The PDK used here is ASAP7 with modified .lib files: the timing, capacitance and power values were changed, while the .lef, .gds and wire RC files are unchanged. All results below are for the modified .lib, and differ from what the original PDK gives.

[src/rtl/cordic_arbiter_if.sv]
// Requester and CORDIC-side signal bundle for cordic_arbiter.
// slave is the arbiter side; master is the environment side.
interface cordic_arbiter_if #(
    parameter int NREQ   = 3,
    parameter int DATA_W = 16
);
    logic [NREQ-1:0]        req;
    logic [NREQ*DATA_W-1:0] req_x;
    logic [NREQ*DATA_W-1:0] req_y;
    logic [NREQ-1:0]        gnt;
    logic [NREQ-1:0]        rsp_valid;
    logic [DATA_W-1:0]      rsp_angle;
    logic [DATA_W-1:0]      rsp_mag;
    logic                   rsp_err;
    logic [7:0]             err_count;
    logic                   cor_start;
    logic [DATA_W-1:0]      cor_x;
    logic [DATA_W-1:0]      cor_y;
    logic                   cor_done;
    logic                   cor_busy;
    logic [DATA_W-1:0]      cor_angle;
    logic [DATA_W-1:0]      cor_mag;

    modport slave (
        input  req, req_x, req_y,
        input  cor_done, cor_busy, cor_angle, cor_mag,
        output gnt, rsp_valid, rsp_angle, rsp_mag,
        output rsp_err, err_count,
        output cor_start, cor_x, cor_y
    );

    modport master (
        output req, req_x, req_y,
        output cor_done, cor_busy, cor_angle, cor_mag,
        input  gnt, rsp_valid, rsp_angle, rsp_mag,
        input  rsp_err, err_count,
        input  cor_start, cor_x, cor_y
    );
endinterface

[src/rtl/cordic_arbiter.sv]
// Round-robin sequencer sharing one CORDIC vectoring unit among NREQ
// requesters, with a per-job watchdog and one-hot result routing.
module cordic_arbiter #(
    parameter int NREQ           = 3,
    parameter int DATA_W         = 16,
    parameter int TIMEOUT_CYCLES = 64
) (
    input  logic             clk,
    input  logic             rst_n,
    cordic_arbiter_if.slave  bus
);
    localparam int PW  = (NREQ > 1) ? $clog2(NREQ) : 1;
    localparam int PW1 = PW + 1;
    localparam int CW  = (TIMEOUT_CYCLES > 1) ? $clog2(TIMEOUT_CYCLES) : 1;

    typedef enum logic [1:0] {S_IDLE, S_ISSUE, S_WAIT} state_t;

    state_t          r_state;
    state_t          w_state_nxt;
    logic [PW-1:0]   r_ptr;
    logic [PW-1:0]   r_owner;
    logic [CW-1:0]   r_cnt;
    logic [NREQ-1:0] w_rot;
    logic [PW-1:0]   w_off;
    logic [PW:0]     w_sum;
    logic [PW-1:0]   w_pick;
    logic [PW-1:0]   w_ptr_nxt;
    logic            w_found;
    logic            w_grant;
    logic            w_done;
    logic            w_tmo;
    logic [NREQ-1:0] w_own_oh;
    logic [DATA_W-1:0] w_opx;
    logic [DATA_W-1:0] w_opy;

    // Rotate so bit 0 is the requester at ptr; lowest set bit wins.
    always_comb begin
        w_rot   = NREQ'({bus.req, bus.req} >> r_ptr);
        w_found = 1'b0;
        w_off   = '0;
        for (int k = NREQ - 1; k >= 0; k--) begin
            if (w_rot[k]) begin
                w_found = 1'b1;
                w_off   = PW'(k);
            end
        end
        w_sum = {1'b0, r_ptr} + {1'b0, w_off};
        if (w_sum >= PW1'(NREQ)) begin
            w_pick = PW'(w_sum - PW1'(NREQ));
        end else begin
            w_pick = w_sum[PW-1:0];
        end
        w_ptr_nxt = (w_pick == PW'(NREQ - 1)) ? '0 : w_pick + PW'(1);
        w_own_oh  = NREQ'(1) << r_owner;
        w_opx = '0;
        w_opy = '0;
        for (int i = 0; i < NREQ; i++) begin
            if (w_pick == PW'(i)) begin
                w_opx = bus.req_x[i*DATA_W +: DATA_W];
                w_opy = bus.req_y[i*DATA_W +: DATA_W];
            end
        end
    end

    always_comb begin
        w_state_nxt = r_state;
        w_grant     = 1'b0;
        w_done      = 1'b0;
        w_tmo       = 1'b0;
        unique case (r_state)
            S_IDLE: begin
                if (w_found && !bus.cor_busy) begin
                    w_grant     = 1'b1;
                    w_state_nxt = S_ISSUE;
                end
            end
            S_ISSUE: w_state_nxt = S_WAIT;
            S_WAIT: begin
                if (bus.cor_done) begin
                    w_done      = 1'b1;
                    w_state_nxt = S_IDLE;
                end else if (r_cnt == CW'(TIMEOUT_CYCLES - 1)) begin
                    w_tmo       = 1'b1;
                    w_state_nxt = S_IDLE;
                end
            end
            default: w_state_nxt = S_IDLE;
        endcase
    end

    always_ff @(posedge clk or negedge rst_n) begin
        if (!rst_n) r_state <= S_IDLE;
        else        r_state <= w_state_nxt;
    end

    always_ff @(posedge clk or negedge rst_n) begin
        if (!rst_n) begin
            r_ptr         <= '0;
            r_owner       <= '0;
            r_cnt         <= '0;
            bus.gnt       <= '0;
            bus.cor_start <= 1'b0;
            bus.cor_x     <= '0;
            bus.cor_y     <= '0;
            bus.rsp_valid <= '0;
            bus.rsp_angle <= '0;
            bus.rsp_mag   <= '0;
            bus.rsp_err   <= 1'b0;
            bus.err_count <= '0;
        end else begin
            bus.gnt       <= '0;
            bus.cor_start <= 1'b0;
            bus.rsp_valid <= '0;
            if (w_grant) begin
                r_owner       <= w_pick;
                r_ptr         <= w_ptr_nxt;
                bus.gnt       <= NREQ'(1) << w_pick;
                bus.cor_start <= 1'b1;
                bus.cor_x     <= w_opx;
                bus.cor_y     <= w_opy;
            end
            if (r_state == S_ISSUE) begin
                r_cnt <= '0;
            end else if (r_state == S_WAIT) begin
                r_cnt <= r_cnt + CW'(1);
            end
            // A done on the terminal count takes priority over the timeout.
            if (w_done) begin
                bus.rsp_valid <= w_own_oh;
                bus.rsp_angle <= bus.cor_angle;
                bus.rsp_mag   <= bus.cor_mag;
                bus.rsp_err   <= 1'b0;
            end else if (w_tmo) begin
                bus.rsp_valid <= w_own_oh;
                bus.rsp_angle <= '0;
                bus.rsp_mag   <= '0;
                bus.rsp_err   <= 1'b1;
                if (bus.err_count != 8'hFF) begin
                    bus.err_count <= bus.err_count + 8'd1;
                end
            end
        end
    end
endmodule

[src/flat_wrapper.sv]
// flat-port wrapper written by rule: the top's interface ports become plain ports
module cordic_arbiter_flat 
#(
    parameter int NREQ           = 3,
    parameter int DATA_W         = 16,
    parameter int TIMEOUT_CYCLES = 64
)
  (clk, rst_n, bus_req, bus_req_x, bus_req_y, bus_cor_done, bus_cor_busy, bus_cor_angle, bus_cor_mag, bus_gnt, bus_rsp_valid, bus_rsp_angle, bus_rsp_mag, bus_rsp_err, bus_err_count, bus_cor_start, bus_cor_x, bus_cor_y);
  cordic_arbiter_if #(.NREQ(NREQ), .DATA_W(DATA_W)) bus_i ();
  input  logic clk;
  input  logic rst_n;
  input wire logic [$bits(bus_i.req)-1:0] bus_req;
  input wire logic [$bits(bus_i.req_x)-1:0] bus_req_x;
  input wire logic [$bits(bus_i.req_y)-1:0] bus_req_y;
  input wire logic [$bits(bus_i.cor_done)-1:0] bus_cor_done;
  input wire logic [$bits(bus_i.cor_busy)-1:0] bus_cor_busy;
  input wire logic [$bits(bus_i.cor_angle)-1:0] bus_cor_angle;
  input wire logic [$bits(bus_i.cor_mag)-1:0] bus_cor_mag;
  output wire logic [$bits(bus_i.gnt)-1:0] bus_gnt;
  output wire logic [$bits(bus_i.rsp_valid)-1:0] bus_rsp_valid;
  output wire logic [$bits(bus_i.rsp_angle)-1:0] bus_rsp_angle;
  output wire logic [$bits(bus_i.rsp_mag)-1:0] bus_rsp_mag;
  output wire logic [$bits(bus_i.rsp_err)-1:0] bus_rsp_err;
  output wire logic [$bits(bus_i.err_count)-1:0] bus_err_count;
  output wire logic [$bits(bus_i.cor_start)-1:0] bus_cor_start;
  output wire logic [$bits(bus_i.cor_x)-1:0] bus_cor_x;
  output wire logic [$bits(bus_i.cor_y)-1:0] bus_cor_y;
  assign bus_i.req = bus_req;
  assign bus_i.req_x = bus_req_x;
  assign bus_i.req_y = bus_req_y;
  assign bus_i.cor_done = bus_cor_done;
  assign bus_i.cor_busy = bus_cor_busy;
  assign bus_i.cor_angle = bus_cor_angle;
  assign bus_i.cor_mag = bus_cor_mag;
  assign bus_gnt = bus_i.gnt;
  assign bus_rsp_valid = bus_i.rsp_valid;
  assign bus_rsp_angle = bus_i.rsp_angle;
  assign bus_rsp_mag = bus_i.rsp_mag;
  assign bus_rsp_err = bus_i.rsp_err;
  assign bus_err_count = bus_i.err_count;
  assign bus_cor_start = bus_i.cor_start;
  assign bus_cor_x = bus_i.cor_x;
  assign bus_cor_y = bus_i.cor_y;
  cordic_arbiter #(.NREQ(NREQ), .DATA_W(DATA_W), .TIMEOUT_CYCLES(TIMEOUT_CYCLES)) u_core (.clk(clk), .rst_n(rst_n), .bus(bus_i));
endmodule
[config.mk]
export PLATFORM = asap7
export DESIGN_NAME = cordic_arbiter_flat
export DESIGN_NICKNAME = d
export VERILOG_FILES = /design/src/rtl/cordic_arbiter_if.sv /design/src/rtl/cordic_arbiter.sv /design/src/flat_wrapper.sv
export SDC_FILE = /design/constraint.sdc
export NUM_CORES = 1
export LEC_CHECK = 0
export ABC_AREA = 1
export BC_NLDM_LIB_FILES = /design/modified/asap7sc7p5t_AO_RVT_FF_nldm_211120.lib /design/modified/asap7sc7p5t_INVBUF_RVT_FF_nldm_220122.lib /design/modified/asap7sc7p5t_OA_RVT_FF_nldm_211120.lib /design/modified/asap7sc7p5t_SIMPLE_RVT_FF_nldm_211120.lib /design/modified/asap7sc7p5t_SEQ_RVT_FF_nldm_220123.lib
export BUFFER_PORTS_ARGS = -buffer_cell BUFx4_ASAP7_75t_R
export CAP_MARGIN = 30
export CORE_ASPECT_RATIO = 1.1
export CORE_MARGIN = 1
export CORE_UTILIZATION = 57
export CORNER = BC
export DETAILED_ROUTE_END_ITERATION = 12
export PLACE_DENSITY = 0.95
export SYNTH_ARGS = -nofsm -noshare
export SYNTH_HDL_FRONTEND = slang
export SYNTH_SLANG_ARGS = --single-unit
[constraint.sdc]
# times in ps, capacitances in fF
create_clock -name clk -period 600 [get_ports clk]
set_clock_uncertainty 10 [all_clocks]
set_input_delay 120 -clock clk [delete_from_list [all_inputs] [get_ports clk]]
set_output_delay 120 -clock clk [all_outputs]
set_load 1 [all_outputs]
[asap7_excerpts/config.mk]
# Excerpt of asap7/config.mk
# A value set with ?= is a default, which the design's own settings replace.
export DONT_USE_CELLS          = *x1p*_ASAP7* *xp*_ASAP7*
export DONT_USE_CELLS          += SDF* ICG*
export IO_PLACER_H             ?= M4
export IO_PLACER_V             ?= M5
export MIN_ROUTING_LAYER       ?= M2
export MIN_CLK_ROUTING_LAYER   ?= M4
export MAX_ROUTING_LAYER       ?= M7
[asap7_excerpts/tech.lef]
# Excerpt of asap7/lef/asap7_tech_1x_201209.lef
LAYER M1
  TYPE ROUTING ;
  DIRECTION VERTICAL ;
  PITCH 0.036 ;
  WIDTH 0.018 ;
END M1
LAYER M2
  TYPE ROUTING ;
  DIRECTION HORIZONTAL ;
  WIDTH 0.018 ;
  PITCH 0.045 0.036 ;
END M2
LAYER M3
  TYPE ROUTING ;
  DIRECTION VERTICAL ;
  PITCH 0.036 ;
  WIDTH 0.018 ;
END M3
LAYER M4
  TYPE ROUTING ;
  DIRECTION HORIZONTAL ;
  PITCH 0.048 ;
  WIDTH 0.024 ;
END M4
LAYER M5
  TYPE ROUTING ;
  DIRECTION VERTICAL ;
  PITCH 0.048 ;
  WIDTH 0.024 ;
END M5
LAYER M6
  TYPE ROUTING ;
  DIRECTION HORIZONTAL ;
  PITCH 0.064 ;
  WIDTH 0.032 ;
END M6
LAYER M7
  TYPE ROUTING ;
  DIRECTION VERTICAL ;
  PITCH 0.064 ;
  WIDTH 0.032 ;
  TYPE ROUTING ;
  DIRECTION VERTICAL ;
END M7
# Excerpt of asap7/lef/asap7sc7p5t_28_R_1x_220121a.lef
SITE asap7sc7p5t
  CLASS CORE ;
  SIZE 0.054 BY 0.270 ;
END asap7sc7p5t
[asap7_excerpts/setRC.tcl]
# Excerpt of asap7/setRC.tcl
# kohm/um and fF/um, for estimates until the routed wires are extracted.
set_layer_rc -layer M2 -resistance 4.62311E-02 -capacitance 1.84542E-01
set_layer_rc -layer M3 -resistance 3.63251E-02 -capacitance 1.53955E-01
set_layer_rc -layer M4 -resistance 2.03083E-02 -capacitance 1.89434E-01
set_layer_rc -layer M5 -resistance 1.93005E-02 -capacitance 1.71593E-01
set_layer_rc -layer M6 -resistance 1.18619E-02 -capacitance 1.76146E-01
set_layer_rc -layer M7 -resistance 1.25311E-02 -capacitance 1.47030E-01
set_wire_rc -signal -resistance 3.23151E-02 -capacitance 1.73323E-01
set_wire_rc -clock -resistance 5.13971E-02 -capacitance 1.44549E-01
[asap7_excerpts/modified/cells.lib]
/* modified .lib: these are not the original PDK's values */
/* An excerpt, not the whole library; the values are the modified ones that the flow read. Cells:
   for some kinds of gate, the type with the most total area after synthesis of run 1. It also
   covers part of the worst setup path after layout of run 1. Some of that path's arcs have their
   delay table, with only the index points near the path's slews and loads. Further tables are
   examples, with their first few index points only. All files have the units and conditions of the
   first. Other cells, attributes and tables are omitted. */
/* /design/modified/asap7sc7p5t_AO_RVT_FF_nldm_211120.lib (modified) */
library (asap7sc7p5t_AO_RVT_FF_nldm_211120) {
  delay_model : table_lookup;
  capacitive_load_unit (1,ff);
  leakage_power_unit : "1pW";
  time_unit : "1ps";
  voltage_unit : "1V";
  nom_voltage : 0.77;
  lu_table_template (delay_template_7x7_x1) {
    variable_1 : input_net_transition;
    variable_2 : total_output_net_capacitance;
  }
  cell (AOI211x1_ASAP7_75t_R) {
    area : 0.17496;
    pin (Y) {
      direction : output;
      function : "(!A1 * !B * !C) + (!A2 * !B * !C)";
      timing () {
        related_pin : "A1";
        timing_sense : negative_unate;
        timing_type : combinational;
        cell_fall (delay_template_7x7_x1) {
          index_1 ("10, 20");
          index_2 ("2.88, 5.76, 11.52");
          values ( \
            "22.313, 34.5751, 59.0288", \
            "24.3588, 36.7117, 61.2094" \
          );
        }
      }
    }
    pin (A1) {
      direction : input;
      capacitance : 0.906612;
    }
    pin (A2) {
      direction : input;
      capacitance : 0.98703;
    }
    pin (B) {
      direction : input;
      capacitance : 0.965322;
    }
    pin (C) {
      direction : input;
      capacitance : 1.04908;
    }
  }
  cell (AOI21x1_ASAP7_75t_R) {
    area : 0.11664;
    leakage_power () {
      value : 87.256;
    }
    pin (Y) {
      direction : output;
      function : "(!A1 * !B) + (!A2 * !B)";
    }
    pin (A1) {
      direction : input;
      capacitance : 1.22739;
    }
    pin (A2) {
      direction : input;
      capacitance : 1.07887;
    }
    pin (B) {
      direction : input;
      capacitance : 1.2292;
    }
  }
}
/* /design/modified/asap7sc7p5t_INVBUF_RVT_FF_nldm_220122.lib (modified) */
library (asap7sc7p5t_INVBUF_RVT_FF_nldm_211120) {
  lu_table_template (delay_template_7x7_x1) {
    variable_1 : input_net_transition;
    variable_2 : total_output_net_capacitance;
  }
  power_lut_template (power_template_7x7_x1) {
    variable_1 : input_transition_time;
    variable_2 : total_output_net_capacitance;
  }
  cell (BUFx12f_ASAP7_75t_R) {
    area : 0.26244;
    leakage_power () {
      value : 892.381;
    }
    pin (Y) {
      direction : output;
      function : "A";
    }
    pin (A) {
      direction : input;
      capacitance : 3.20015;
    }
  }
  cell (BUFx6f_ASAP7_75t_R) {
    area : 0.1458;
    pin (Y) {
      direction : output;
      function : "A";
      timing () {
        related_pin : "A";
        timing_sense : positive_unate;
        timing_type : combinational;
        cell_rise (delay_template_7x7_x1) {
          index_1 ("5, 10, 20");
          index_2 ("46.08, 92.16, 184.32");
          values ( \
            "40.5394, 67.119, 120.164", \
            "42.4645, 69.154, 122.161", \
            "45.8199, 72.3784, 125.319" \
          );
        }
      }
    }
    pin (A) {
      direction : input;
      capacitance : 1.63979;
    }
  }
  cell (INVx11_ASAP7_75t_R) {
    area : 0.18954;
    pin (Y) {
      direction : output;
      function : "!A";
      timing () {
        related_pin : "A";
        timing_sense : negative_unate;
        timing_type : combinational;
        cell_fall (delay_template_7x7_x1) {
          index_1 ("40, 80, 160");
          index_2 ("5.76, 11.52, 23.04");
          values ( \
            "15.0188, 20.4169, 28.886", \
            "18.188, 25.3489, 36.511", \
            "21.363, 30.8923, 45.748" \
          );
        }
      }
    }
    pin (A) {
      direction : input;
      capacitance : 9.91783;
    }
  }
  cell (INVx1_ASAP7_75t_R) {
    area : 0.04374;
    leakage_power () {
      value : 41.4226;
    }
    pin (Y) {
      direction : output;
      function : "!A";
      internal_power () {
        related_pin : "A";
        rise_power (power_template_7x7_x1) {
          index_1 ("5, 10");
          index_2 ("0.72, 1.44, 2.88");
          values ( \
            "0.202948, 0.209018, 0.213998", \
            "0.195404, 0.199057, 0.202755" \
          );
        }
      }
    }
    pin (A) {
      direction : input;
      capacitance : 0.96404;
    }
  }
}
/* /design/modified/asap7sc7p5t_OA_RVT_FF_nldm_211120.lib (modified) */
library (asap7sc7p5t_OA_RVT_FF_nldm_211120) {
  lu_table_template (delay_template_7x7_x1) {
    variable_1 : input_net_transition;
    variable_2 : total_output_net_capacitance;
  }
  cell (OA21x2_ASAP7_75t_R) {
    area : 0.10206;
    leakage_power () {
      value : 189.429;
    }
    pin (Y) {
      direction : output;
      function : "(A1 * B) + (A2 * B)";
      timing () {
        related_pin : "A1";
        timing_sense : positive_unate;
        timing_type : combinational;
        cell_rise (delay_template_7x7_x1) {
          index_1 ("5, 10, 20");
          index_2 ("1.44, 2.88, 5.76");
          values ( \
            "23.9858, 27.8666, 34.5142", \
            "26.227, 30.1088, 36.7512", \
            "30.524, 34.3658, 40.9947" \
          );
        }
      }
    }
    pin (A1) {
      direction : input;
      capacitance : 0.785313;
    }
    pin (A2) {
      direction : input;
      capacitance : 0.823582;
    }
    pin (B) {
      direction : input;
      capacitance : 0.808128;
    }
  }
}
/* /design/modified/asap7sc7p5t_SIMPLE_RVT_FF_nldm_211120.lib (modified) */
library (asap7sc7p5t_SIMPLE_RVT_FF_nldm_250407) {
  lu_table_template (delay_template_7x7) {
    variable_1 : input_net_transition;
    variable_2 : total_output_net_capacitance;
  }
  power_lut_template (power_template_7x7) {
    variable_1 : input_transition_time;
    variable_2 : total_output_net_capacitance;
  }
  cell (AND2x2_ASAP7_75t_R) {
    area : 0.08748;
    pin (Y) {
      direction : output;
      function : "(A * B)";
      timing () {
        related_pin : "A";
        timing_sense : positive_unate;
        timing_type : combinational;
        cell_rise (delay_template_7x7) {
          index_1 ("10, 20, 40");
          index_2 ("1.44, 2.88, 5.76");
          values ( \
            "17.2021, 19.9607, 24.7176", \
            "19.1231, 21.8963, 26.6672", \
            "21.8858, 24.7138, 29.5694" \
          );
        }
      }
    }
    pin (A) {
      direction : input;
      capacitance : 0.74084;
    }
    pin (B) {
      direction : input;
      capacitance : 0.755884;
    }
  }
  cell (AND3x1_ASAP7_75t_R) {
    area : 0.08748;
    cell_leakage_power : 94.1442;
    leakage_power () {
      value : 94.1442;
    }
    pin (Y) {
      direction : output;
      function : "(A * B * C)";
    }
    pin (A) {
      direction : input;
      capacitance : 0.855852;
    }
    pin (B) {
      direction : input;
      capacitance : 0.802306;
    }
    pin (C) {
      direction : input;
      capacitance : 0.845496;
    }
  }
  cell (NAND2x1_ASAP7_75t_R) {
    area : 0.08748;
    cell_leakage_power : 103.692;
    leakage_power () {
      value : 103.692;
    }
    pin (Y) {
      direction : output;
      function : "(!A) + (!B)";
      internal_power () {
        related_pin : "B";
        rise_power (power_template_7x7) {
          index_1 ("5, 10");
          index_2 ("0.72, 1.44, 2.88");
          values ( \
            "0.284891, 0.311478, 0.335805", \
            "0.259838, 0.282905, 0.309735" \
          );
        }
      }
    }
    pin (A) {
      direction : input;
      capacitance : 1.38109;
    }
    pin (B) {
      direction : input;
      capacitance : 1.3831;
    }
  }
  cell (NAND2x2_ASAP7_75t_R) {
    area : 0.1458;
    pin (Y) {
      direction : output;
      function : "(!A) + (!B)";
      timing () {
        related_pin : "B";
        timing_sense : negative_unate;
        timing_type : combinational;
        cell_rise (delay_template_7x7) {
          index_1 ("20, 40, 80");
          index_2 ("1.44, 2.88");
          values ( \
            "10.3737, 13.2241", \
            "13.7401, 17.4451", \
            "18.7746, 23.6623" \
          );
        }
      }
    }
    pin (A) {
      direction : input;
      capacitance : 2.68684;
    }
    pin (B) {
      direction : input;
      capacitance : 2.84385;
    }
  }
  cell (NOR2x1_ASAP7_75t_R) {
    area : 0.08748;
    cell_leakage_power : 57.7999;
    leakage_power () {
      value : 57.7999;
    }
    pin (Y) {
      direction : output;
      function : "(!A * !B)";
    }
    pin (A) {
      direction : input;
      capacitance : 1.5579;
    }
    pin (B) {
      direction : input;
      capacitance : 1.57899;
    }
  }
  cell (NOR2x2_ASAP7_75t_R) {
    area : 0.1458;
    pin (Y) {
      direction : output;
      function : "(!A * !B)";
      timing () {
        related_pin : "A";
        timing_sense : negative_unate;
        timing_type : combinational;
        cell_rise (delay_template_7x7) {
          index_1 ("40, 80, 160");
          index_2 ("1.44, 2.88");
          values ( \
            "12.8327, 16.0601", \
            "15.5542, 19.8498", \
            "18.6894, 24.4319" \
          );
        }
      }
    }
    pin (A) {
      direction : input;
      capacitance : 3.01488;
    }
    pin (B) {
      direction : input;
      capacitance : 3.18401;
    }
  }
  cell (TIEHIx1_ASAP7_75t_R) {
    area : 0.04374;
    cell_leakage_power : 0.873494;
    leakage_power () {
      value : 0.873494;
    }
    pin (H) {
      direction : output;
      function : "1";
    }
  }
  cell (XOR2x2_ASAP7_75t_R) {
    area : 0.16038;
    cell_leakage_power : 287.05;
    leakage_power () {
      value : 287.05;
    }
    pin (Y) {
      direction : output;
      function : "(A * !B) + (!A * B)";
      timing () {
        related_pin : "A";
        timing_sense : non_unate;
        timing_type : combinational;
        cell_rise (delay_template_7x7) {
          index_1 ("5, 10, 20");
          index_2 ("1.44, 2.88, 5.76");
          values ( \
            "22.7668, 25.3148, 29.6522", \
            "24.2129, 26.765, 31.1016", \
            "26.7281, 29.2823, 33.6216" \
          );
        }
      }
    }
    pin (A) {
      direction : input;
      capacitance : 1.06553;
    }
    pin (B) {
      direction : input;
      capacitance : 1.15746;
    }
  }
}
/* /design/modified/asap7sc7p5t_SEQ_RVT_FF_nldm_220123.lib (modified) */
library (asap7sc7p5t_SEQ_RVT_FF_nldm_220123) {
  lu_table_template (delay_template_7x7) {
    variable_1 : input_net_transition;
    variable_2 : total_output_net_capacitance;
  }
  power_lut_template (passive_power_template_7x1) {
    variable_1 : input_transition_time;
  }
  cell (DFFASRHQNx1_ASAP7_75t_R) {
    area : 0.37908;
    leakage_power () {
      value : 291.727;
    }
    pin (QN) {
      direction : output;
      function : "IQN";
      timing () {
        related_pin : "CLK";
        timing_sense : non_unate;
        timing_type : rising_edge;
        cell_rise (delay_template_7x7) {
          index_1 ("20, 40");
          index_2 ("11.52, 23.04");
          values ( \
            "79.7825, 111.729", \
            "83.8602, 115.827" \
          );
        }
      }
    }
    pin (CLK) {
      direction : input;
      capacitance : 0.553467;
      internal_power () {
        when : "(!D * !RESETN * !SETN * !QN)";
        rise_power (passive_power_template_7x1) {
          index_1 ("5, 10");
          values ( \
            "0.391365, 0.385702" \
          );
        }
      }
    }
    pin (D) {
      direction : input;
      capacitance : 0.685772;
    }
    pin (RESETN) {
      direction : input;
      capacitance : 0.8832;
    }
    pin (SETN) {
      direction : input;
      capacitance : 1.28091;
    }
    ff (IQN,IQNN) {
      clear : "!SETN";
      clocked_on : "CLK";
      next_state : "!D";
      preset : "!RESETN";
    }
  }
}
The following results are with the modified .lib, not the original.
* Word level (Yosys, flattened, before mapping) *
Cells that the tools add are included.

operators by class
  add/sub/neg operators = 5
  muxes and demuxes = 36
  equal/unequal tests = 8
  bitwise gates (word level) = 1
  reduce and logical (&&, ||, !) cells = 8
  shift-type cells = 3
  $lt $le $gt $ge = 1

operators with widths
  operator                                                           count
  2-to-1 mux 16 bit                                                  9
  2-to-1 mux 2 bit                                                   8
  2-to-1 mux 1 bit                                                   13
  2-to-1 mux 6 bit                                                   2
  2-to-1 mux 3 bit                                                   3
  adder 8 x 1 -> 8 bit, second input constant                        1
  inequality test 8 bit, second input constant                       1
  adder 6 x 1 -> 6 bit, second input constant                        1
  equality test 6 bit, second input constant                         1
  case mux 2 bit (3 select lines)                                    1
  << shifter 1 x 2 -> 3 bit, first input constant                    2
  right shift 6 x 2 -> 3 bit                                         1
  equality test 2 x 1 -> 1 bit, second input constant                2
  equality test 2 bit, second input constant                         2
  logical NOT 2 bit                                                  2
  nonzero test 2 bit                                                 2
  adder 2 x 2 -> 3 bit                                               1
  greater-or-equal comparator 3 x 2 -> 1 bit, second input constant  1
  inequality test 3 x 2 -> 1 bit, second input constant              1
  AND reduction 3 bit                                                1
  adder 2 x 1 -> 2 bit, second input constant                        1
  inequality test 2 x 1 -> 1 bit, second input constant              1
  AND reduction 2 bit                                                1
  subtractor 2 bit, second input constant                            1
  3 further kinds                                                    3

word-level totals
  register bits after elaboration = 92
  input port bits = 135

* Logic depth before layout (Yosys ltp) *
Gate-level depths: netlist of run 1.

  depth after elaboration = 11
  gate-level depth with buffers = 14
  gate-level depth less buffers = 12

* Worst setup path after synthesis of run 1 *
No wires, ideal clock.

  path type = input port to flip-flop
  start point = input port bus_req[2]
  end point = register, netlist name u_core.bus.cor_x[10]
  library setup time = 15.6 ps
  setup slack = 219.8 ps
  stages on the path = 11
  path buffers = 1
  data arrival time = 354.5 ps
  cells stage by stage = INVx1 > NAND2x2 > AOI21x1 > NOR2x2 > AO21x2 > AOI21x1 > XOR2x2 > NOR2x2 > BUFx12f > NAND3x2 > NAND2x2

between the ends
  cells in the longest elaborated chain, start to end = 11
  elaborated cells between the ends (all ways) = 20
  those cells by class = add/sub: 2; order compare: 1; eq/ne: 2; shift: 1; mux: 12; reduce/logical: 2

ends and longest elaborated chain
  element                                                                         line                                        source
  start: declaration                                                              flat_wrapper.sv:12                          input wire logic [$bits(bus_i.req)-1:0] bus_req;
  right shift 6 x 2 -> 3 bit (*)                                                  cordic_arbiter.sv:38                        w_rot = NREQ'({bus.req, bus.req} >> r_ptr);
  2-to-1 mux 2 bit (3 in a row)                                                   cordic_arbiter.sv:42                        if (w_rot[k]) begin
  adder 2 x 2 -> 3 bit                                                            cordic_arbiter.sv:47                        w_sum = {1'b0, r_ptr} + {1'b0, w_off};
  greater-or-equal comparator 3 x 2 -> 1 bit or subtractor 2 bit (tied branches)  cordic_arbiter.sv:48, cordic_arbiter.sv:49
  2-to-1 mux 2 bit                                                                cordic_arbiter.sv:48                        if (w_sum >= PW1'(NREQ)) begin
  logical NOT 2 bit                                                               cordic_arbiter.sv:58                        if (w_pick == PW'(i)) begin
  2-to-1 mux 16 bit (3 in a row)                                                  cordic_arbiter.sv:58

Mark *: on every way between the ends. The rest lies on a longest branch, timed or not.
A chain may end at the register's enable or synchronous reset.

* Worst setup path after layout of run 1 *
  start point = register u_core.r_ptr[0]
  end point = register, netlist name u_core.bus.cor_x[14]

between the ends
  cells in the longest elaborated chain, start to end = 11
  elaborated cells between the ends (all ways) = 20
  those cells by class = add/sub: 2; order compare: 1; eq/ne: 2; shift: 1; mux: 12; reduce/logical: 2

ends and longest elaborated chain
  element                                                                         line                                        source
  start: declaration                                                              cordic_arbiter.sv:20                        logic [PW-1:0] r_ptr;
  start signal: assignment                                                        cordic_arbiter.sv:116                       r_ptr <= w_ptr_nxt;
  right shift 6 x 2 -> 3 bit                                                      cordic_arbiter.sv:38
  2-to-1 mux 2 bit (3 in a row)                                                   cordic_arbiter.sv:42
  adder 2 x 2 -> 3 bit                                                            cordic_arbiter.sv:47
  greater-or-equal comparator 3 x 2 -> 1 bit or subtractor 2 bit (tied branches)  cordic_arbiter.sv:48, cordic_arbiter.sv:49
  2-to-1 mux 2 bit                                                                cordic_arbiter.sv:48
  logical NOT 2 bit                                                               cordic_arbiter.sv:58
  2-to-1 mux 16 bit (3 in a row)                                                  cordic_arbiter.sv:58

Parallel ways exist; a longest one is shown, timed or not.

* Use of the excerpt's cells after synthesis of run 1 *
instances and area
  library cell      count  area of all instances (µm²)
  DFFASRHQNx1       91     34.496
  NAND2x1           103    9.010
  INVx1             151    6.605
  AOI21x1           42     4.899
  NAND2x2           24     3.499
  NOR2x1            40     3.499
  AND3x1            13     1.137
  XOR2x2            7      1.123
  BUFx12f           4      1.050
  AND2x2            11     0.962
  BUFx6f            5      0.729
  NOR2x2            2      0.292
  OA21x2            2      0.204
  INVx11            1      0.190
  AOI211x1          1      0.175
  TIEHIx1           1      0.044
  other types (19)  102    14.872
  total             600    82.785

* Worst setup path after layout of run 1, arc by arc *
Loads are pin plus wire capacitance. Wire resistance can move a delay away from a plain table lookup.

start of the path
  path type = flip-flop to flip-flop
  clock arrival at the launching flip-flop = 64.9 ps

arc by arc
  library cell  arc      transitions  wire delay to the input (ps)  slew at the input (ps)  load (fF)  arc delay (ps)  output arrival (ps)
  DFFASRHQNx1   CLK->QN  rise->rise   0.0                           28.2                    16.68      94.0            158.8
  INVx11        A->Y     rise->fall   3.0                           116.6                   13.38      29.1            190.8
  NAND2x2       A->Y     fall->rise   2.8                           47.7                    3.60       22.6            216.2
  AND2x2        A->Y     rise->rise   0.5                           25.2                    1.98       20.8            237.5
  AOI211x1      A1->Y    rise->fall   0.2                           12.1                    2.99       23.1            260.8
  NAND2x1       B->Y     fall->rise   0.2                           52.6                    2.36       23.4            284.4
  AND2x6        A->Y     rise->rise   0.2                           27.6                    70.13      43.8            328.3
  INVx6         A->Y     rise->fall   6.6                           94.8                    8.90       29.8            364.7
  NOR2x2        A->Y     fall->rise   0.5                           44.3                    1.68       13.7            378.8
  BUFx6f        A->Y     rise->rise   0.1                           17.7                    91.32      56.8            435.8
  NAND3x2       A->Y     rise->fall   26.5                          158.5                   2.94       16.6            478.8
  NAND2x2       B->Y     fall->rise   0.3                           32.6                    0.77       10.9            490.0

at the end point
  data arrival time = 490.1 ps
  required time = 642.2 ps
  setup slack = 152.2 ps

The following results are with the modified .lib, not the original.
==> summary.md, run 1 <==
| Metric | Value |
|---|---|
| Status | `completed` |
| Largest stage delay, worst path | `94 ps` |
| Slew @ Worst Pin | `259 ps` |
| Xor and xnor area share after synthesis | `1.55%` |
| Max Cap Viol | `0` |
| Total vias in the final route | `5868` |
| Worst R2R End | `u_core.bus.cor_x[14]$_DFFE_PN0P_` |
| Worst reg2reg startpoint | `u_core.r_ptr[0]$_DFFE_PN0P_` |
| Compound-Gate Fraction of Synth Area | `12.7%` |
| # port buffers | `214` |
| N_diodes | `0` |
| Fin cells | `988` |
| Post-CTS sizing | `0` |
| Via density | `5.94` |
| DP Cell Count | `972` |
| Most frequent CP cell | `NAND2x2` |
| I/O pins | `215` |
| Final WL | `1750 um` |
| Worst reg2reg path depth | `11` |
| Most common cell after layout, fill and taps aside | `BUFx4` |
| M3 Resource Use GR | `21.6%` |
| DRT antenna net count | `0` |
| CTS Buffer Depth | `2` |
| Hold EP | `u_core.bus.err_count[6]$_DFFE_PN0P_` |
| Drt pass-1 iters | `4` |
| Core Region | `142 um^2` |
| Synthesized flop and latch total | `91` |
| Library cells used by synthesis | `35` |
| Yosys top cell area share | `41.7%` |
| CP arrival | `490 ps` |
| Wirelength per Cell | `1.77 um` |
| Largest net degree at the start of global routing | `92` |
| Worst-path clk slew | `29 ps` |
| Clock root buffer | `BUFx4` |
| Initial DRC count | `104` |
| Total CTS buffers | `9` |
| Vias in the first global route | `5980` |
| Mapped Cells | `600` |
| Rel. slew slack | `19.1%` |
| CTS sink cnt | `91` |
| CP max-delay cell | `DFFASRHQNx1` |
| Worst VDD drop | `0.00739 V` |
| GRT Total Usage | `11.2%` |
| Gp weighted congestion | `0.572` |
| M4 Use GR | `7.55%` |
| Gr ovfl total | `0` |
| Final setup viols | `0` |
| Critical path capture point type | `flip-flop` |
| Min Hold Slack | `27.6 ps` |
| Top cells by area, synth | `DFFASRHQNx1 42%, NAND2x1 11%, INVx1 8.0%` |
| M2 GRT Util | `22.1%` |
| Fin crit share | `74.6%` |
| H-tree levels | `3` |
| Bufs and invs on worst path | `3` |
| First-pass GRT wire length | `2830 um` |
| Register area share after synthesis | `41.7%` |
| Clock latency on the worst-skew pair | `67 ps` |
| Unrepaired setup endpoints after global routing | `false` |
| CTS tree | `done` |
| Min-delay src | `u_core.bus.err_count[7]$_DFFE_PN0P_` |
| Yosys warns | `1` |
| Overall power | `1.93 mW` |
| Worst EP required | `642 ps` |
| R2r setup slk | `152 ps` |
| Die area | `197 um^2` |
| Type of the tightest min-delay check | `reg -> reg` |
| Most frequent cells in the layout | `223 x BUFx4, 151 x INVx1, 103 x NAND2x1` |
| Die H | `14.6 um` |
| Row count | `46` |
| Min-Delay Path Depth | `1` |
| DIE WIDTH | `13.5 um` |
| Starting Density | `58.2%` |
| Fin nets | `1026` |
| Main combinational cell family by area after synthesis | `simple AND/OR/NAND/NOR gates` |
| Hold-fix buffer count after cts | `0` |
| Critical path class | `reg -> reg` |
| Min Tclk post-route | `448 ps` |
| Synth Cell Area | `82.8 um^2` |
| Area delta synth->final | `33.5%` |
| Critical Path Fanout Max | `40` |
| Setup TNS Final | `0 ps` |
| Leak | `88.5 nW` |
| Simple-Gate Fraction of Synth Area | `31.5%` |
| Slew Viols, Final | `0` |
| FMAX | `2230 MHz` |
| Setup repair bufs after CTS | `0` |
| # DRC | `0` |
| Layout cell share with drive strength beyond 1 | `34.5%` |
| Adder-cell area share of the yosys netlist | `0%` |
| Top Usage Layer GRT | `M2` |
| CP delay by family, top | `simple AND/OR/NAND/NOR gates` |
| Worst setup SP type | `flip-flop` |
| Dpl hpwl | `1390 um` |
| Dominant cell type by area after synthesis | `DFFASRHQNx1` |
| CP Cell Sequence | `INVx11 -> NAND2x2 -> AND2x2 -> AOI211x1 -> NAND2x1 -> AND2x6 -> INVx6 -> NOR2x2 -> BUFx6f -> NAND3x2 -> NAND2x2` |
| Power per Cell Area | `17500 mW/mm^2` |
| Final Hold Vio Count | `0` |
| Avg Inst Size Synth | `0.138 um^2` |
[layer usage]
metal  wire (um)  up-vias  part of all wire [%]
M1             -     2300                     -
M2           551     3052                    32
M3           807      431                    46
M4           302       85                    17
M5            86        0                   4.9
M6             0        0                     0
M7             0        -                     0
[flip-flops by register name (all words and copies together) (netlist names)]
name and flops:
u_core.r_cnt 6, u_core.r_owner 2, u_core.bus.cor_start 1, u_core.bus.rsp_err 1
u_core.bus.rsp_valid 3, u_core.bus.rsp_mag 16, u_core.bus.cor_y 16, u_core.bus.err_count 8
u_core.bus.rsp_angle 16, u_core.bus.cor_x 16, u_core.bus.gnt 3, u_core.r_ptr 1
u_core.r_state 2
[where the power goes]
part | total [mW] | switching [mW] | internal [mW]
sequential | 0.477 | 0.0764 | 0.401
clock | 0.191 | 0.0887 | 0.102
combinational | 1.26 | 0.740 | 0.524
[how the worst max path moves through the flow]
stage	from	to	cells past startpoint	slack [ps]
after floorplan	bus_req[2]	u_core.bus.cor_x[10]$_DFFE_PN0P_	11	220
after global placement	bus_req[0]	u_core.bus.cor_y[4]$_DFFE_PN0P_	13	117
after detailed placement	bus_req[0]	u_core.bus.cor_y[15]$_DFFE_PN0P_	13	109
after CTS	u_core.r_ptr[0]$_DFFE_PN0P_	u_core.bus.cor_y[15]$_DFFE_PN0P_	11	151
after global routing	u_core.r_ptr[0]$_DFFE_PN0P_	u_core.bus.cor_y[15]$_DFFE_PN0P_	11	141
final	u_core.r_ptr[0]$_DFFE_PN0P_	u_core.bus.cor_x[14]$_DFFE_PN0P_	11	152
[layout make-up]
type / instances / area, um^2
clock buffer: 13 / 2.00
clock inverter: 3 / 0.219
fill: 660 / 31.7
inverter: 157 / 7.20
multi-input combinational: 325 / 37.9
sequential: 91 / 34.5
tap: 92 / 2.68
tie: 91 / 3.98
timing repair buffer: 216 / 22.1
[synthesized netlist by cell type, drive strengths merged]
| cell | n |
|---|---|
| AO21 | 13 |
| NAND3 | 28 |
| OA21 | 2 |
| AND2 | 12 |
| AND4 | 2 |
| INV | 157 |
| AO22 | 1 |
| AOI211 | 1 |
| NAND2 | 127 |
| BUF | 26 |
| NOR3 | 1 |
| AND3 | 13 |
| AOI21 | 42 |
| TIEHI | 1 |
| AO31 | 1 |
| XNOR2 | 1 |
| DFFASRHQN | 91 |
| NOR2 | 42 |
| XOR2 | 7 |
| AO32 | 32 |
[metrics by stage]
step	cell area, um^2	util (%)	setup WS [ps]
finish	111	77.7	152
global route	111	77.7	141
CTS	111	77.7	151
detailed placement	108	76.2	109
global placement	108	76.2	117
floorplan	86.7	-	220
[kinds of logic after synthesis]
logic type / Yosys count
buffers and inverters: 183
AOI/OAI and AO/OA: 92
DFF: 91
other: 1
and+or+nand+nor: 225
xor gates and xnor gates: 8
Note: power is estimated with default switching activity, not from simulation.
==> inputs of run 2 (changes only) <==
Settings changed: CORE_UTILIZATION 57 to 47, PLACE_DENSITY 0.95 to 0.86.
Clock period 600 ps to 361 ps, I/O delays scaled along.
The following results are with the modified .lib, not the original.
==> run 2 against run 1 <==
Via count increased by 0.73%. Global-route usage decreased by 1.9 points. Non-clock buffer count increased by 19. Register-to-register slack got worse by 140 ps. Design area increased by 2.4%. Routed wire length decreased by 2.9%. Cell count increased by 2.9%. Clock power increased by 57%. Combinational power increased by 76%. Critical endpoint is now u_core.bus.cor_y[3]$_DFFE_PN0P_. Highest routed layer unchanged.
==> summary.md, run 2 (same netlist as run 1, synthesis figures left out) <==
| Metric | Value |
|---|---|
| Sw frac | `46.3%` |
| Total vias in the final route | `5911` |
| Total CTS buffers | `9` |
| DIE WIDTH | `14.7 um` |
| Final Worst Setup Slack | `15.7 ps` |
| DP Cell Count | `1001` |
| Worst EP required | `404 ps` |
| Gp weighted congestion | `0.561` |
| Critical Path Fanout Max | `10` |
| Leak | `92.5 nW` |
| Row count | `51` |
| # DRC | `0` |
| Starting Density | `47.8%` |
| FF+latch area | `34.5 um^2` |
| Critical path capture point type | `flip-flop` |
| Filler instances | `880` |
| N_diodes | `0` |
| Critical path class | `reg -> reg` |
| CP arrival | `389 ps` |
| Most frequent cells in the layout | `223 x BUFx4, 151 x INVx1, 103 x NAND2x1` |
| Setup repair bufs after CTS | `0` |
| Die H | `15.9 um` |
| Worst VDD drop | `0.0111 V` |
| # port buffers | `214` |
| CTS tree | `done` |
| Setup TNS Final | `0 ps` |
| Final instance area | `113 um^2` |
| Dpl hpwl | `1380 um` |
| Via density | `5.81` |
| CTS sink cnt | `91` |
| Drt pass-1 iters | `2` |
| Slew @ Worst Pin | `91.1 ps` |
| Multi-input gate area | `37.9 um^2` |
| Vias in the first global route | `5826` |
| Fin crit share | `95.7%` |
| Fin nets | `1045` |
| GRT Total Usage | `9.27%` |
| Clock Power Share | `9.1%` |
| Core Region | `173 um^2` |
| Clock latency on the worst-skew pair | `67 ps` |
| Layout cell share with drive strength beyond 1 | `35.8%` |
| Status | `completed` |
| Logic pwr share | `67.3%` |
| M2 GRT Util | `19.5%` |
| Max Cap Viol | `0` |
| H-tree levels | `3` |
| Rel. slew slack | `71.5%` |
| Most common cell after layout, fill and taps aside | `BUFx4` |
| Die area | `233 um^2` |
| Final Hold Vio Count | `0` |
| M4 Use GR | `5.63%` |
| Min Tclk post-route | `345 ps` |
| Clock root buffer | `BUFx4` |
| Dpl ws | `4.70 ps` |
| Sw Pwr | `1.52 mW` |
| Worst R2R End | `u_core.bus.cor_y[3]$_DFFE_PN0P_` |
| DRT antenna net count | `0` |
| Largest net degree at the start of global routing | `39` |
| Register share of total power | `23.5%` |
| Power per Cell Area | `29100 mW/mm^2` |
| R2r setup slk | `16 ps` |
| Post-DP Area | `111 um^2` |
| Area delta synth->final | `36.8%` |
| M3 Resource Use GR | `17.2%` |
| First-pass GRT wire length | `2760 um` |
| I/O pins | `215` |
| Slew Viols, Final | `0` |
| CTS Buffer Depth | `2` |
| Gr ovfl total | `0` |
| Type of the tightest min-delay check | `in -> async` |
| Worst reg2reg startpoint | `u_core.r_ptr[0]$_DFFE_PN0P_` |
| Internal | `1.77 mW` |
| Final WL | `1700 um` |
| Post-CTS sizing | `0` |
| Final setup viols | `0` |
| FMAX | `2900 MHz` |
| Worst-path clk slew | `29 ps` |
| Worst setup SP type | `flip-flop` |
| Top Usage Layer GRT | `M2` |
| Unrepaired setup endpoints after global routing | `false` |
| Wirelength per Cell | `1.67 um` |
| Worst reg2reg path depth | `12` |
| Fin cells | `1017` |
| Initial DRC count | `126` |
| Hold-fix buffer count after cts | `0` |
==> run 2: changes by cell type in the layout (fill, tap and decap cells not counted) <==
| cell | before | now |
|---|---|---|
| BUFx12 | 2 | 1 |
| BUFx2 | 0 | 1 |
| BUFx24 | 1 | 2 |
| BUFx3 | 1 | 10 |
| BUFx6f | 1 | 10 |
| INVx3 | 4 | 3 |
| INVx4 | 0 | 1 |
==> run 2: metal layers <==
metal / vias to the layer above / wire, um
M1: 2336 / -
M2: 3034 / 558
M3: 445 / 759
M4: 96 / 281
M5: 0 / 96
M6: 0 / 0
M7: - / 0
==> run 2: worst max-delay path by stage <==
stage,slack (ps),endpoint,from
after floorplan,23,u_core.bus.cor_x[10]$_DFFE_PN0P_,u_core.r_ptr[0]$_DFFE_PN0P_
after global placement,6,u_core.bus.cor_y[12]$_DFFE_PN0P_,bus_req[0]
after detailed placement,5,u_core.bus.cor_y[12]$_DFFE_PN0P_,bus_req[0]
after CTS,19,u_core.bus.cor_y[1]$_DFFE_PN0P_,u_core.r_ptr[0]$_DFFE_PN0P_
after global routing,5,u_core.bus.cor_y[12]$_DFFE_PN0P_,u_core.r_ptr[0]$_DFFE_PN0P_
final,16,u_core.bus.cor_y[3]$_DFFE_PN0P_,u_core.r_ptr[0]$_DFFE_PN0P_
==> run 2: worst max-delay path, cell delays in order, from the launching register on <==
cell         delay [ps]
DFFASRHQNx1          45
BUFx3                35
INVx11               22
NAND2x2              19
AND2x2               20
AOI211x1             23
NAND2x1              21
AND2x6               26
INVx6                15
NOR2x2               16
BUFx6f               39
NAND3x2              14
NAND2x2              10
==> run 2: final cells by class <==
| type | instances | share of cell area, % |
|---|---|---|
| multi-input combinational | 325 | 33.5 |
| sequential | 91 | 30.5 |
| timing repair buffer | 235 | 21.7 |
| inverter | 157 | 6.36 |
| tie | 91 | 3.52 |
| tap | 102 | 2.63 |
| clock buffer | 13 | 1.62 |
| clock inverter | 3 | 0.206 |
==> run 2: per-stage QoR <==
step	power [mW]	hold slack, ps	utilization (%)
3_3_place_gp	3.00	31.9	64.2
3_5_place_dp	3.01	32.4	64.2
6_report	3.29	6.45	65.3
5_1_grt	3.40	3.12	65.3
2_1_floorplan	2.54	31.3	-
4_1_cts	3.31	5.37	65.3
==> run 2: power by group through the flow <==
stage | clock [mW] | combinational (mW) | sequential [mW]
3_5_place_dp | 0 | 2.23 | 0.787
4_1_cts | 0.304 | 2.23 | 0.774
5_1_grt | 0.315 | 2.30 | 0.783
2_1_floorplan | 0 | 1.76 | 0.780
3_3_place_gp | 0 | 2.21 | 0.786
6_report | 0.300 | 2.22 | 0.774
==> inputs of run 3 (changes only) <==
Settings changed: CORE_ASPECT_RATIO 1.1 to 0.9, PLACE_DENSITY 0.86 to 0.79.
The following results are with the modified .lib, not the original.
==> run 3 against run 2 <==
First-iteration DRC count is 37% lower. Core utilization hardly changed. Register-to-register slack about the same. Global-route usage is 0.20 points higher. Critical path depth unchanged. Worst setup slack lost 1.4 ps. Cell count is 0.79% lower. Hold slack worse by 0.47 ps. Sequential share of layout area is essentially flat. Critical path type unchanged. Largest cell class unchanged. Largest power group unchanged.
==> summary.md, run 3 (same netlist as run 1, synthesis figures left out) <==
| Metric | Value |
|---|---|
| Worst VDD drop | `0.00861 V` |
| Rel. slew slack | `70.5%` |
| Slew Viols, Final | `0` |
| DP Cell Count | `994` |
| Total vias in the final route | `5995` |
| Power per Cell Area | `29000 mW/mm^2` |
| Worst-path clk slew | `28 ps` |
| Area delta synth->final | `36.6%` |
| Unrepaired setup endpoints after global routing | `false` |
| Row count | `46` |
| Dpl ws | `6.63 ps` |
| Die area | `233 um^2` |
| Die H | `14.6 um` |
| Setup TNS Final | `0 ps` |
| CTS sink cnt | `91` |
| H-tree levels | `3` |
| DRT antenna net count | `0` |
| Final WL | `1750 um` |
| Hold-fix buffer count after cts | `0` |
| Worst reg2reg startpoint | `u_core.r_ptr[0]$_DFFE_PN0P_` |
| Critical path capture point type | `flip-flop` |
| Min Tclk post-route | `347 ps` |
| Final Hold Vio Count | `0` |
| Post-CTS sizing | `0` |
| CTS Buffer Depth | `2` |
| Fin crit share | `96.0%` |
| I/O pins | `215` |
| Final Worst Setup Slack | `14.3 ps` |
| Wirelength per Cell | `1.74 um` |
| # DRC | `0` |
| Largest net degree at the start of global routing | `48` |
| Most common cell after layout, fill and taps aside | `BUFx4` |
| Total CTS buffers | `9` |
| Leak | `92.7 nW` |
| Clock root buffer | `BUFx4` |
| Critical Path Fanout Max | `7` |
| DIE WIDTH | `16.0 um` |
| Worst reg2reg path depth | `12` |
| Gr ovfl total | `0` |
| CP arrival | `388 ps` |
| CTS tree | `done` |
| Critical path class | `reg -> reg` |
| Dpl hpwl | `1440 um` |
| Layout cell share with drive strength beyond 1 | `36.0%` |
| First-pass GRT wire length | `2850 um` |
| Starting Density | `47.8%` |
| N_diodes | `0` |
| Fin nets | `1048` |
| Setup repair bufs after CTS | `0` |
| GRT Total Usage | `9.48%` |
| # port buffers | `214` |
| Fin cells | `1009` |
| Slew @ Worst Pin | `94.3 ps` |
| Worst EP required | `402 ps` |
| FMAX | `2880 MHz` |
| Worst R2R End | `u_core.bus.cor_y[13]$_DFFE_PN0P_` |
| Type of the tightest min-delay check | `in -> async` |
| Gp weighted congestion | `0.561` |
| Via density | `5.94` |
| Drt pass-1 iters | `4` |
| Clock latency on the worst-skew pair | `66 ps` |
| Most frequent cells in the layout | `223 x BUFx4, 151 x INVx1, 103 x NAND2x1` |
| Vias in the first global route | `5863` |
| R2r setup slk | `14 ps` |
| Worst setup SP type | `flip-flop` |
| Status | `completed` |
| Max Cap Viol | `0` |
| Final setup viols | `0` |
| Initial DRC count | `79` |
| Core Region | `173 um^2` |
run 3: critical path: stages, from the launching register on:
cell and delay [ps]:
DFFASRHQNx1 45, BUFx3 36, INVx11 26, NAND2x2 12, AOI21x1 16, NOR2x1 18, NAND3x1 26, AOI21x1 15
XOR2x2 29, BUFx3 30, NOR3x1 38, NAND2x1 14, NAND2x1 13
run 3: area by class of cell:
type	count	area (um^2)
timing repair buffer	238	25.0
tap	92	2.68
clock buffer	11	1.53
inverter	157	7.20
multi-input combinational	325	37.9
tie	91	3.98
sequential	91	34.5
fill	922	59.9
clock inverter	4	0.292
run 3: where the power goes:
group	leakage, nW	switching [mW]	internal, mW
Combinational	74.7	1.27	0.964
Clock	2.46	0.146	0.130
Sequential	15.6	0.109	0.664
Total	92.7	1.53	1.76
run 3: worst max path at each step:
stage	slack (ps)	startpoint	to
after global routing	4	u_core.r_ptr[0]$_DFFE_PN0P_	u_core.bus.cor_y[10]$_DFFE_PN0P_
after floorplan	23	u_core.r_ptr[0]$_DFFE_PN0P_	u_core.bus.cor_x[10]$_DFFE_PN0P_
final	14	u_core.r_ptr[0]$_DFFE_PN0P_	u_core.bus.cor_y[13]$_DFFE_PN0P_
after CTS	15	u_core.r_ptr[0]$_DFFE_PN0P_	u_core.bus.cor_y[13]$_DFFE_PN0P_
after detailed placement	7	bus_req[1]	u_core.bus.cor_x[13]$_DFFE_PN0P_
after global placement	8	bus_req[1]	u_core.bus.cor_y[8]$_DFFE_PN0P_
run 3: per-stage QoR:
step                      instance area [um^2]  total power [mW]  hold WS [ps]  utilization (%)
final                                      113              3.28          5.98             65.4
after global routing                       113              3.40          2.86             65.4
after CTS                                  113              3.31          7.95             65.4
after detailed placement                   111              3.04          32.6             64.3
after global placement                     111              3.02          32.0             64.3
after floorplan                           86.7              2.54          31.3                -
run 3: per-layer routing:
metal  wire length [um]  global-route usage (%)
M2                  619                    20.5
M3                  747                    16.7
M4                  289                    6.24
M5                   94                    3.57
M6                    0                       0
M7                    0                       0
